$ cat src/rtl/pipe_stage_skid_pkg.sv
// Shared pipeline-stage definitions: default widths, the NOP encoding and the
// packed stage-entry layout (MSB->LSB: valid, halt, pc, pc_plus2, instr).
package pipe_stage_skid_pkg;

  localparam int              DEF_PC_W     = 16;
  localparam int              DEF_INSTR_W  = 16;
  localparam logic [15:0]     DEF_NOP_INSTR = 16'h0800;

  function automatic int entry_w(input int pc_w, input int instr_w);
    return 2 + 2 * pc_w + instr_w;
  endfunction

endpackage

$ cat src/rtl/pipe_stage_skid_stage_slot.sv
// One stage-entry register with load enable; resets to an invalid NOP entry.
module stage_slot
  import pipe_stage_skid_pkg::*;
#(
  parameter int                 PC_W      = DEF_PC_W,
  parameter int                 INSTR_W   = DEF_INSTR_W,
  parameter logic [INSTR_W-1:0] NOP_INSTR = INSTR_W'(DEF_NOP_INSTR),
  localparam int                EW        = entry_w(PC_W, INSTR_W)
) (
  input  logic          clk,
  input  logic          rst,
  input  logic          en,
  input  logic [EW-1:0] d,
  output logic [EW-1:0] q
);

  localparam logic [EW-1:0] RST_VAL = {{(EW-INSTR_W){1'b0}}, NOP_INSTR};

  always_ff @(posedge clk or posedge rst) begin
    if (rst)     q <= RST_VAL;
    else if (en) q <= d;
  end

endmodule

$ cat src/rtl/pipe_stage_skid.sv
// Fetch-to-decode stage register: valid/ready handshake with a registered
// in_ready, a 2-entry skid (main + skid slot), flush and halt lock.
module pipe_stage_skid
  import pipe_stage_skid_pkg::*;
#(
  parameter int                 PC_W       = DEF_PC_W,
  parameter int                 INSTR_W    = DEF_INSTR_W,
  parameter logic [INSTR_W-1:0] NOP_INSTR  = INSTR_W'(DEF_NOP_INSTR),
  parameter bit                 HALT_BLOCK = 1'b1
) (
  input  logic               clk,
  input  logic               rst,
  input  logic               flush,
  input  logic               in_valid,
  output logic               in_ready,
  input  logic [PC_W-1:0]    in_pc,
  input  logic [PC_W-1:0]    in_pc_plus2,
  input  logic [INSTR_W-1:0] in_instr,
  input  logic               in_halt,
  output logic               out_valid,
  input  logic               out_ready,
  output logic [PC_W-1:0]    out_pc,
  output logic [PC_W-1:0]    out_pc_plus2,
  output logic [INSTR_W-1:0] out_instr,
  output logic               out_halt
);

  localparam int EW = entry_w(PC_W, INSTR_W);
  localparam int PB = EW - 3;          // top bit of pc field

  logic [EW-1:0] m_q, s_q, m_d, s_d, in_ent;
  logic          m_en, s_en, m_vld, s_vld, s_vld_n;
  logic          acc, take, halt_lock, lock_n;

  assign in_ent = {1'b1, in_halt, in_pc, in_pc_plus2, in_instr};
  assign m_vld  = m_q[EW-1];
  assign s_vld  = s_q[EW-1];
  assign acc    = in_valid & in_ready;
  assign take   = m_vld & out_ready;

  // Emptying a slot only drops its valid bit so out_pc stays deterministic.
  always_comb begin
    m_en    = 1'b0;
    s_en    = 1'b0;
    m_d     = m_q;
    s_d     = s_q;
    s_vld_n = s_vld;
    lock_n  = halt_lock;
    if (flush) begin
      m_en    = 1'b1;
      s_en    = 1'b1;
      m_d     = {1'b0, m_q[EW-2:0]};
      s_d     = {1'b0, s_q[EW-2:0]};
      s_vld_n = 1'b0;
      lock_n  = 1'b0;
    end else begin
      if (acc & in_halt) lock_n = 1'b1;
      if (take) begin
        m_en = 1'b1;
        if (s_vld) begin
          m_d     = s_q;
          s_en    = 1'b1;
          s_d     = acc ? in_ent : {1'b0, s_q[EW-2:0]};
          s_vld_n = acc;
        end else begin
          m_d = acc ? in_ent : {1'b0, m_q[EW-2:0]};
        end
      end else if (acc) begin
        if (!m_vld) begin
          m_en = 1'b1;
          m_d  = in_ent;
        end else begin
          s_en    = 1'b1;
          s_d     = in_ent;
          s_vld_n = 1'b1;
        end
      end
    end
  end

  stage_slot #(.PC_W(PC_W), .INSTR_W(INSTR_W), .NOP_INSTR(NOP_INSTR)) u_main (
    .clk(clk), .rst(rst), .en(m_en), .d(m_d), .q(m_q)
  );

  stage_slot #(.PC_W(PC_W), .INSTR_W(INSTR_W), .NOP_INSTR(NOP_INSTR)) u_skid (
    .clk(clk), .rst(rst), .en(s_en), .d(s_d), .q(s_q)
  );

  // in_ready is 0 while in reset and rises on the first edge afterwards.
  always_ff @(posedge clk or posedge rst) begin
    if (rst) begin
      halt_lock <= 1'b0;
      in_ready  <= 1'b0;
    end else begin
      halt_lock <= lock_n;
      in_ready  <= ~s_vld_n & ~(HALT_BLOCK & lock_n);
    end
  end

  assign out_valid    = m_vld;
  assign out_halt     = m_vld & m_q[EW-2];
  assign out_pc       = m_q[PB -: PC_W];
  assign out_pc_plus2 = m_q[PB-PC_W -: PC_W];
  assign out_instr    = m_vld ? m_q[INSTR_W-1:0] : NOP_INSTR;

endmodule

$ cat config.mk
export PLATFORM = asap7
export DESIGN_NAME = pipe_stage_skid
export DESIGN_NICKNAME = d
export VERILOG_FILES = /design/src/rtl/pipe_stage_skid_pkg.sv /design/src/rtl/pipe_stage_skid_stage_slot.sv /design/src/rtl/pipe_stage_skid.sv
export SDC_FILE = /design/constraint.sdc
export NUM_CORES = 1
export LEC_CHECK = 0
export BUFFER_PORTS_ARGS = -buffer_cell BUFx2_ASAP7_75t_R
export CAP_MARGIN = 5
export CELL_PAD_IN_SITES_DETAIL_PLACEMENT = 1
export CELL_PAD_IN_SITES_GLOBAL_PLACEMENT = 2
export CORE_ASPECT_RATIO = 0.5
export CORE_MARGIN = 1.5
export CORE_UTILIZATION = 41
export CORNER = TC
export DETAILED_ROUTE_END_ITERATION = 10
export GPL_TIMING_DRIVEN = 0
export PLACE_DENSITY_LB_ADDON = 0.25
export RECOVER_POWER = 100
export SLEW_MARGIN = 20
export SYNTH_ARGS = -nofsm -noshare
export SYNTH_HDL_FRONTEND = slang
export SYNTH_SLANG_ARGS = --single-unit
$ cat constraint.sdc
# times in ps, capacitances in fF
create_clock -name clk -period 1220 [get_ports clk]
set_input_delay 305 -clock clk [delete_from_list [all_inputs] [get_ports clk]]
set_output_delay 305 -clock clk [all_outputs]
set_load 1 [all_outputs]
==> results of run 1 <==
## cell type report
| cell class | count | share of cell area (%) |
|---|---|---|
| repair buffers | 105 | 7.96 |
| well taps | 72 | 2.18 |
| clock buffers | 13 | 1.40 |
| clock inverters | 1 | 0.0758 |
| plain buffers | 80 | 6.57 |
| flip-flops and latches | 102 | 40.2 |
| tie cells | 102 | 4.64 |
| multi-input cells | 282 | 30.7 |
| inverters | 137 | 6.25 |
## critical path, delay by kind of cell
| family | cells | cell delay, ps |
|---|---|---|
| buf+inv | 4 | 328 |
## power breakdown
part | internal, W | leakage, nW | switching, W | total, W
registers | 0.000129 | 17.9 | 0.0000199 | 0.000149
logic | 0.0000493 | 46.5 | 0.0000429 | 0.0000923
clock network | 0.0000195 | 1.66 | 0.0000311 | 0.0000506
total | 0.000198 | 66.1 | 0.0000939 | 0.000292
## metal layers
| metal | routed length, um | vias up |
|---|---|---|
| M5 | 86 | 0 |
| M7 | 0 | - |
| M4 | 154 | 81 |
| M2 | 842 | 3408 |
| M1 | - | 2285 |
| M6 | 0 | 0 |
| M3 | 873 | 330 |
## synth_stat cells, drive strengths merged
cell         n
AND3        50
AND4         1
AND5         1
AO21        50
AO211        1
AO22         1
AOI21        2
AOI22       49
BUF         80
DFFASRHQN  102
INV        137
NAND2        5
NOR2        17
OA21         2
OA211       50
OR3         53
TIEHI        1
## cells by family (layout without fill, tap and decap cells)
kind of cell | Yosys count | count (layout) | synth area share (%)
AND/OR/NAND/NOR | 127 | 127 | 13.9
buffers and inverters | 217 | 336 | 16.6
other | 1 | 102 | 0.0533
AO/OA/AOI/OAI | 155 | 155 | 22.3
flip-flops | 102 | 102 | 47.1
## final timing paths
path	slack (ps)	to
worst max-delay path	597	u_skid.q[11]$_DFFE_PP1P_
worst min-delay path	55	halt_lock$_DFF_PP0_
worst max register to register	897	u_main.q[19]$_DFFE_PP0P_
worst min register to register	55	halt_lock$_DFF_PP0_
max in group clk	628	out_instr[4]
min in group asynchronous	297	u_main.q[26]$_DFFE_PP0P_
## flip-flops by register name, summed over array words and instances (netlist names)
name	count
halt_lock	1
u_skid.q	50
in_ready	1
u_main.q	50
## stage by stage
stage               setup WS, ps  power, W  hold slack (ps)
floorplan                    524  0.000222             54.2
global placement             375  0.000246             55.6
detailed placement           709  0.000248             56.2
CTS                          635  0.000297             55.2
global route                 564  0.000304             57.6
finish                       597  0.000292             55.0
==> impl_metrics.ini, run 1 <==
[status]
status = complete, no violations

[layout]
final_common_cell = BUFx2
fin_util_pct = 49.5
synthToLayoutAreaGrowth_pct = 17.1
final_cell_mix = 179 x BUFx2, 136 x INVx1, 102 x DFFASRHQNx1, 102 x TIEHIx1, 53 x OR3x1
finish.instance_area_um2 = 96.1
seq_area_um2 = 38.7
drive_above_1_share_pct = 32.2
final_nets = 873
multi_input_area_um2 = 29.5
fillers = 1399
antenna_cells = 0
layoutNonFillerInstCount = 894

[detailed_routing]
routed_wl_um = 1960
via_count = 6104
drc = 0
wl_per_cell_um = 2.19
drt-initial-drc-count = 128
antenna_left = 0
via_per_inst = 6.83
dr.pass1.iters = 4

[critical_path]
cp_slowest_cell = BUFx2
cp-start-kind = primary input
worstPathMaxFanout = 43
path_class = in -> async
slowest_delay_ps = 106
cpMostUsedCell = BUFx2
crit_arrival_ps = 667
crit_chain = BUFx2, INVx1, BUFx2, BUFx2
r2r_cells = 6
required_ps = 1264
cp-end-kind = async pin
startpoint = rst
r2r-start = u_main.q[49]$_DFFE_PP0P_

[timing]
clock_skew_ps = 5.28
report.final.slew_viol_count = 0
hold_viol_final = 0
finalCriticalPeriod_ps = 623
setup_viol = 0
min_period_over_period_pct = 51.1
worstMarginPinSlew_ps = 255
fin_tns_setup_ps = 0
rsz0062_at_grt = no
slew_headroom_pct = 20.3
fmax_ghz = 1.60

[min_path]
hold_path_depth = 1
hp-class = reg -> reg
hold_start = halt_lock$_DFF_PP0_

[power]
power_density_nw_per_um2 = 3040
p_leak_nw = 66.1
ir_drop_uv = 707

[clock_tree]
h-tree-depth = 3
cts_setup_buffers = 0
cts_hold_buf = 0
cts_buffers = 9
cts_tree = done
cts_root_buf = BUFx4
post_cts_resized = 0
cts.clk_slew.worst_paths_ps = 29
clk_path_buf_depth = 2
clock_latency_ps = 67
cts.sinks = 102

[grt]
grtUsagem3_pct = 14.6
gr-usage-m4_pct = 2.26
grtUsageTotal_pct = 7.96
top_usage_layer = M2
grt_start_max_net_pins = 44
m2_usage_pct = 19.7
grt_pass1_vias = 5734
gr-total-overflow = 0
grt_pass1_wl_um = 3020

[flow_run]
max_cap_viol_count = 0

[floorplanning]
die_area_um2 = 299
num_rows = 36
core_area_um2 = 194
die_h_um = 13.0
initial_core_util_pct = 42.3
io_pins = 105
die_width_um = 23.0

[synthesis]
synth_area_um2 = 82.1
syn_area_per_cell_um2 = 0.136
synth_largest_area_cell = DFFASRHQNx1
synth.area.top_cells = DFFASRHQNx1 47%, AOI22x1 8.7%, INVx1 7.1%, OA211x2 7.1%, OR3x1 5.6%
seq_area_frac_synth_pct = 47.1
synth-seq-cells = 102
synth.top_cell.area_share_pct = 47.1
netlist_instances = 602
ys_types = 25
yosysWarnings = 1

[placement]
dp_hpwl_um = 1430
routabilityCongestion = 0.525
io_buffers = 103
post_dp_cell_area_um2 = 97.0
placedCellCount = 880
No activity file was read; power rests on OpenSTA's default activity.
==> inputs of run 2 (changes only) <==
--- a/config.mk
+++ b/config.mk
@@ -11,7 +11,7 @@
 export CELL_PAD_IN_SITES_GLOBAL_PLACEMENT = 2
 export CORE_ASPECT_RATIO = 0.5
 export CORE_MARGIN = 1.5
-export CORE_UTILIZATION = 41
+export CORE_UTILIZATION = 38
 export CORNER = TC
 export DETAILED_ROUTE_END_ITERATION = 10
 export GPL_TIMING_DRIVEN = 0
==> constraint.sdc (replaced) <==
# times in ps, capacitances in fF
create_clock -name clk -period 590 [get_ports clk]
set_input_delay 147.5 -clock clk [delete_from_list [all_inputs] [get_ports clk]]
set_output_delay 147.5 -clock clk [all_outputs]
set_load 1 [all_outputs]
==> impl_metrics.ini, run 2 (synthesized netlist as in run 1, its figures left out) <==
[status]
status = complete, no violations

[detailed_routing]
via_count = 6099
antenna_left = 0
routed_wl_um = 1990
drt-initial-drc-count = 113
dr.pass1.iters = 3
wl_per_cell_um = 2.21
via_per_inst = 6.78
drc = 0

[critical_path]
path_class = reg -> out
crit_family = buffers and inverters
required_ps = 443
slowest_delay_ps = 72
cp-end-kind = output port
crit_arrival_ps = 285
cp_slowest_cell = DFFASRHQNx1
cpMostUsedCell = BUFx2
cp.buffers_inverters = 3
worstPathMaxFanout = 10
crit_chain = BUFx2, BUFx2, NOR2x1, BUFx2
cp-start-kind = register

[timing]
clock_skew_ps = 5.09
finalCriticalPeriod_ps = 433
slew_headroom_pct = 28.7
setup_viol = 0
fmax_ghz = 2.31
whs_ps = 55.0
hold_viol_final = 0
min_period_over_period_pct = 73.4
rsz0062_at_grt = no
report.final.slew_viol_count = 0
final.setup.worst_slack_ps = 157
worstMarginPinSlew_ps = 228
fin_tns_setup_ps = 0

[clock_tree]
cts.sinks = 102
cts_tree = done
post_cts_resized = 0
cts.clk_slew.worst_paths_ps = 32
cts_hold_buf = 0
cts_setup_buffers = 0
cts_buffers = 9
h-tree-depth = 3
clock_latency_ps = 69
clk_path_buf_depth = 2
cts_root_buf = BUFx4

[layout]
fin_util_pct = 45.5
fillers = 1455
synthToLayoutAreaGrowth_pct = 17.8
antenna_cells = 0
final_common_cell = BUFx2
finish.instance_area_um2 = 96.7
final_cell_mix = 175 x BUFx2, 136 x INVx1, 102 x DFFASRHQNx1, 102 x TIEHIx1, 53 x OR3x1
seq_area_um2 = 38.7
final_nets = 873
largestRegisters = u_main.q x50, u_skid.q x50
multi_input_area_um2 = 29.5
drive_above_1_share_pct = 32.4

[floorplanning]
io_pins = 105
die_h_um = 13.4
initial_core_util_pct = 38.6
die_area_um2 = 319
num_rows = 38
core_area_um2 = 213
die_width_um = 23.8

[grt]
grt_pass1_vias = 5755
grt_start_max_net_pins = 46
grtUsageTotal_pct = 7.70
grt_pass1_wl_um = 3080
gr-total-overflow = 0

[power]
seqPwrFrac_pct = 49.6
swShare_pct = 32.5
pwr-share-clk_pct = 19.7
power.switching_w = 0.000202
power.share.combinational_pct = 30.7
ir_drop_uv = 1880
power_density_nw_per_um2 = 6430
p_leak_nw = 66.8
internal-power_w = 0.000420

[placement]
routabilityCongestion = 0.527
place_ws_ps = 234
post_dp_cell_area_um2 = 97.1
dp_hpwl_um = 1450
io_buffers = 103

[min_path]
hp-class = reg -> reg

[flow_run]
max_cap_viol_count = 0
-- run 2: cell types whose count changed in the layout (fill, tap and decap cells not counted), sizes merged --
cell	before	now
BUF	198	197
INV	138	141
-- run 2: worst register-to-register path, stage delays in order, from the launching register on --
cell and delay [ps]:
DFFASRHQNx1 75, INVx1 39, AND5x1 60, BUFx2 42
BUFx2 42, AND3x1 31, AO21x2 17
-- run 2: layer usage --
| metal | routed length, um | GRT usage, % | up-vias | share of wire, % |
|---|---|---|---|---|
| M1 | - | - | 2287 | - |
| M2 | 850 | 18.5 | 3420 | 43 |
| M3 | 914 | 14.4 | 304 | 46 |
| M4 | 141 | 2.47 | 88 | 7.1 |
| M5 | 87 | 2.49 | 0 | 4.4 |
| M6 | 0 | 0 | 0 | 0 |
| M7 | 0 | 0 | - | 0 |
-- run 2: stage by stage --
| step | cells | total power (W) |
|---|---|---|
| 2_1_floorplan | 703 | 0.000459 |
| 3_3_place_gp | 882 | 0.000510 |
| 3_5_place_dp | 884 | 0.000514 |
| 4_1_cts | 900 | 0.000633 |
| 5_1_grt | 900 | 0.000647 |
| 6_report | 900 | 0.000622 |
-- run 2: final cells by class --
type                       instances  area share, %
timing repair buffer             105           7.91
buffer                            80           6.60
tie                              102           4.61
tap                               76           2.29
clock inverter                     4          0.332
sequential                       102           40.0
multi-input combinational        282           30.5
clock buffer                      12           1.55
inverter                         137           6.21
-- run 2: worst paths after layout --
path | startpoint | end | slack (ps) | cells after the start
min reg2reg | halt_lock$_DFF_PP0_ | halt_lock$_DFF_PP0_ | 55 | 1
max | u_main.q[49]$_DFFE_PP0P_ | out_instr[6] | 157 | 4
min in group asynchronous | rst | u_main.q[29]$_DFFE_PP0P_ | 123 | 2
max reg2reg | u_main.q[49]$_DFFE_PP0P_ | u_skid.q[4]$_DFFE_PP0P_ | 267 | 6
min | halt_lock$_DFF_PP0_ | halt_lock$_DFF_PP0_ | 55 | 1
max in group asynchronous | rst | u_skid.q[11]$_DFFE_PP1P_ | 240 | 3
-- run 2: power groups by stage --
stage               sequential [W]  clock, W  combinational [W]
finish                    0.000308  0.000123           0.000191
global route              0.000313  0.000130           0.000204
CTS                       0.000309  0.000124           0.000200
detailed placement        0.000315         0           0.000199
global placement          0.000316         0           0.000194
floorplan                 0.000309         0           0.000150
==> inputs of run 3 (changes only) <==
--- a/config.mk
+++ b/config.mk
@@ -11,7 +11,7 @@
 export CELL_PAD_IN_SITES_GLOBAL_PLACEMENT = 2
 export CORE_ASPECT_RATIO = 0.5
 export CORE_MARGIN = 1.5
-export CORE_UTILIZATION = 38
+export CORE_UTILIZATION = 34
 export CORNER = TC
 export DETAILED_ROUTE_END_ITERATION = 10
 export GPL_TIMING_DRIVEN = 0
==> constraint.sdc (replaced) <==
# times in ps, capacitances in fF
create_clock -name clk -period 390 [get_ports clk]
set_input_delay 97.5 -clock clk [delete_from_list [all_inputs] [get_ports clk]]
set_output_delay 97.5 -clock clk [all_outputs]
set_load 1 [all_outputs]
==> impl_metrics.ini, run 3 (synthesized netlist as in run 1, its figures left out) <==
[clock_tree]
h-tree-depth = 3
clock_latency_ps = 57
cts_setup_buffers = 0
cts.sinks = 102
post_cts_resized = 0
cts_root_buf = BUFx8
cts_hold_buf = 0
cts_buffers = 9
cts.clk_slew.worst_paths_ps = 18
clk_path_buf_depth = 2
cts_tree = done

[detailed_routing]
drt-initial-drc-count = 138
routed_wl_um = 2080
via_per_inst = 6.78
drc = 0
m4_wirelength_um = 129
wl_per_cell_um = 2.30
wl_m2_um = 887
wl_m3_um = 968
antenna_left = 0
via_count = 6127
dr.pass1.iters = 4

[critical_path]
cp_slowest_cell = DFFASRHQNx1
cpMostUsedCell = BUFx2
cp-end-kind = output port
crit_family = buffers and inverters
cp.depth = 4
worstPathMaxFanout = 10
r2r_cells = 6
cp-start-kind = register
r2r-start = u_main.q[49]$_DFFE_PP0P_
crit_arrival_ps = 253
crit_chain = BUFx6f, BUFx2, NOR2x1, BUFx2
cp.buffers_inverters = 3
slowest_delay_ps = 73
required_ps = 293
path_class = reg -> out
startpoint = u_main.q[49]$_DFFE_PP0P_

[grt]
grtUsagem3_pct = 13.6
gr-usage-m4_pct = 2.21
grt_pass1_vias = 5852
m2_usage_pct = 17.3
gr-total-overflow = 0
grt_start_max_net_pins = 45
grtUsageTotal_pct = 7.25
grt_pass1_wl_um = 3190
top_usage_layer = M2

[layout]
fin_util_pct = 41.2
synthToLayoutAreaGrowth_pct = 18.8
final_nets = 873
drive_above_1_share_pct = 32.3
fillers = 1548
multi_input_area_um2 = 29.5
final_common_cell = BUFx2
layoutNonFillerInstCount = 904
finish.instance_area_um2 = 97.6
final_cell_mix = 176 x BUFx2, 136 x INVx1, 102 x DFFASRHQNx1, 102 x TIEHIx1, 53 x OR3x1
seq_area_um2 = 38.7
antenna_cells = 0
largestRegisters = u_main.q x50, u_skid.q x50

[timing]
fmax_ghz = 2.85
final.setup.worst_slack_ps = 39.1
report.final.slew_viol_count = 0
hold_viol_final = 0
rsz0062_at_grt = no
min_period_over_period_pct = 90.0
fin_tns_setup_ps = 0
slew_headroom_pct = 25.3
worstMarginPinSlew_ps = 239
finalCriticalPeriod_ps = 351
clock_skew_ps = 3.33
setup_viol = 0

[floorplanning]
core_area_um2 = 237
die_area_um2 = 349
die_width_um = 25.0
initial_core_util_pct = 34.7
num_rows = 40
die_h_um = 14.0
io_pins = 105

[status]
status = complete, no violations

[placement]
placedCellCount = 888
dp_hpwl_um = 1490
io_buffers = 103
place_ws_ps = 83.7
routabilityCongestion = 0.540
post_dp_cell_area_um2 = 97.3

[power]
power_density_nw_per_um2 = 10100
ir_drop_uv = 2830
p_leak_nw = 68.1
swShare_pct = 31.1
power.share.combinational_pct = 29.5
internal-power_w = 0.000677
power.switching_w = 0.000305
pwr-share-clk_pct = 22.7
seqPwrFrac_pct = 47.7

[min_path]
hold_path_depth = 1
hp-class = reg -> reg
hold_start = halt_lock$_DFF_PP0_

[flow_run]
max_cap_viol_count = 0
## run 3: cell types whose count changed in the layout (fill, tap and decap cells not counted), moves of 2 or more
| cell | change |
|---|---|
| BUFx4 | -9 |
| BUFx6f | +2 |
| BUFx8 | +9 |
| INVx4 | -2 |
## run 3: worst register-to-register path, stage by stage (launching register included)
cell	delay (ps)
DFFASRHQNx1	75
INVx1	41
AO22x1	52
BUFx2	40
NAND2x1	26
BUFx2	50
AOI22x1	29
## run 3: area by class of cell
class                      count  area share [%]
timing repair buffer         105            7.84
clock inverter                 2           0.149
tie                          102            4.57
clock buffer                  14            2.36
multi-input combinational    282            30.2
sequential                   102            39.6
buffer                        80            6.68
inverter                     137            6.15
tap                           80            2.39
## run 3: worst paths after layout
kind                                            end  slack, ps
max reg2reg                u_main.q[18]$_DFFE_PP0P_         58
max                                    out_instr[7]         39
min in group asynchronous  u_main.q[26]$_DFFE_PP0P_         74
min                             halt_lock$_DFF_PP0_         55
max in group asynchronous  u_skid.q[11]$_DFFE_PP1P_        107
min reg2reg                     halt_lock$_DFF_PP0_         55
## run 3: metrics by stage
stage | hold slack (ps) | total power, W
detailed placement | 56.2 | 0.000778
CTS | 46.4 | 0.000999
global placement | 55.6 | 0.000771
global route | 55.6 | 0.00102
finish | 55.3 | 0.000982
floorplan | 54.2 | 0.000694
## run 3: power by group through the flow
stage          Combinational [W]  Clock, W  Sequential [W]
2_1_floorplan           0.000227         0        0.000467
3_3_place_gp            0.000295         0        0.000476
3_5_place_dp            0.000301         0        0.000477
4_1_cts                 0.000303  0.000227        0.000469
5_1_grt                 0.000310  0.000236        0.000474
6_report                0.000290  0.000223        0.000469
## run 3: layer usage
layer,vias up,part of all wire (%)
M1,2287,-
M4,92,6.2
M5,0,4.5
M3,272,47
M2,3476,43
M7,-,0
M6,0,0
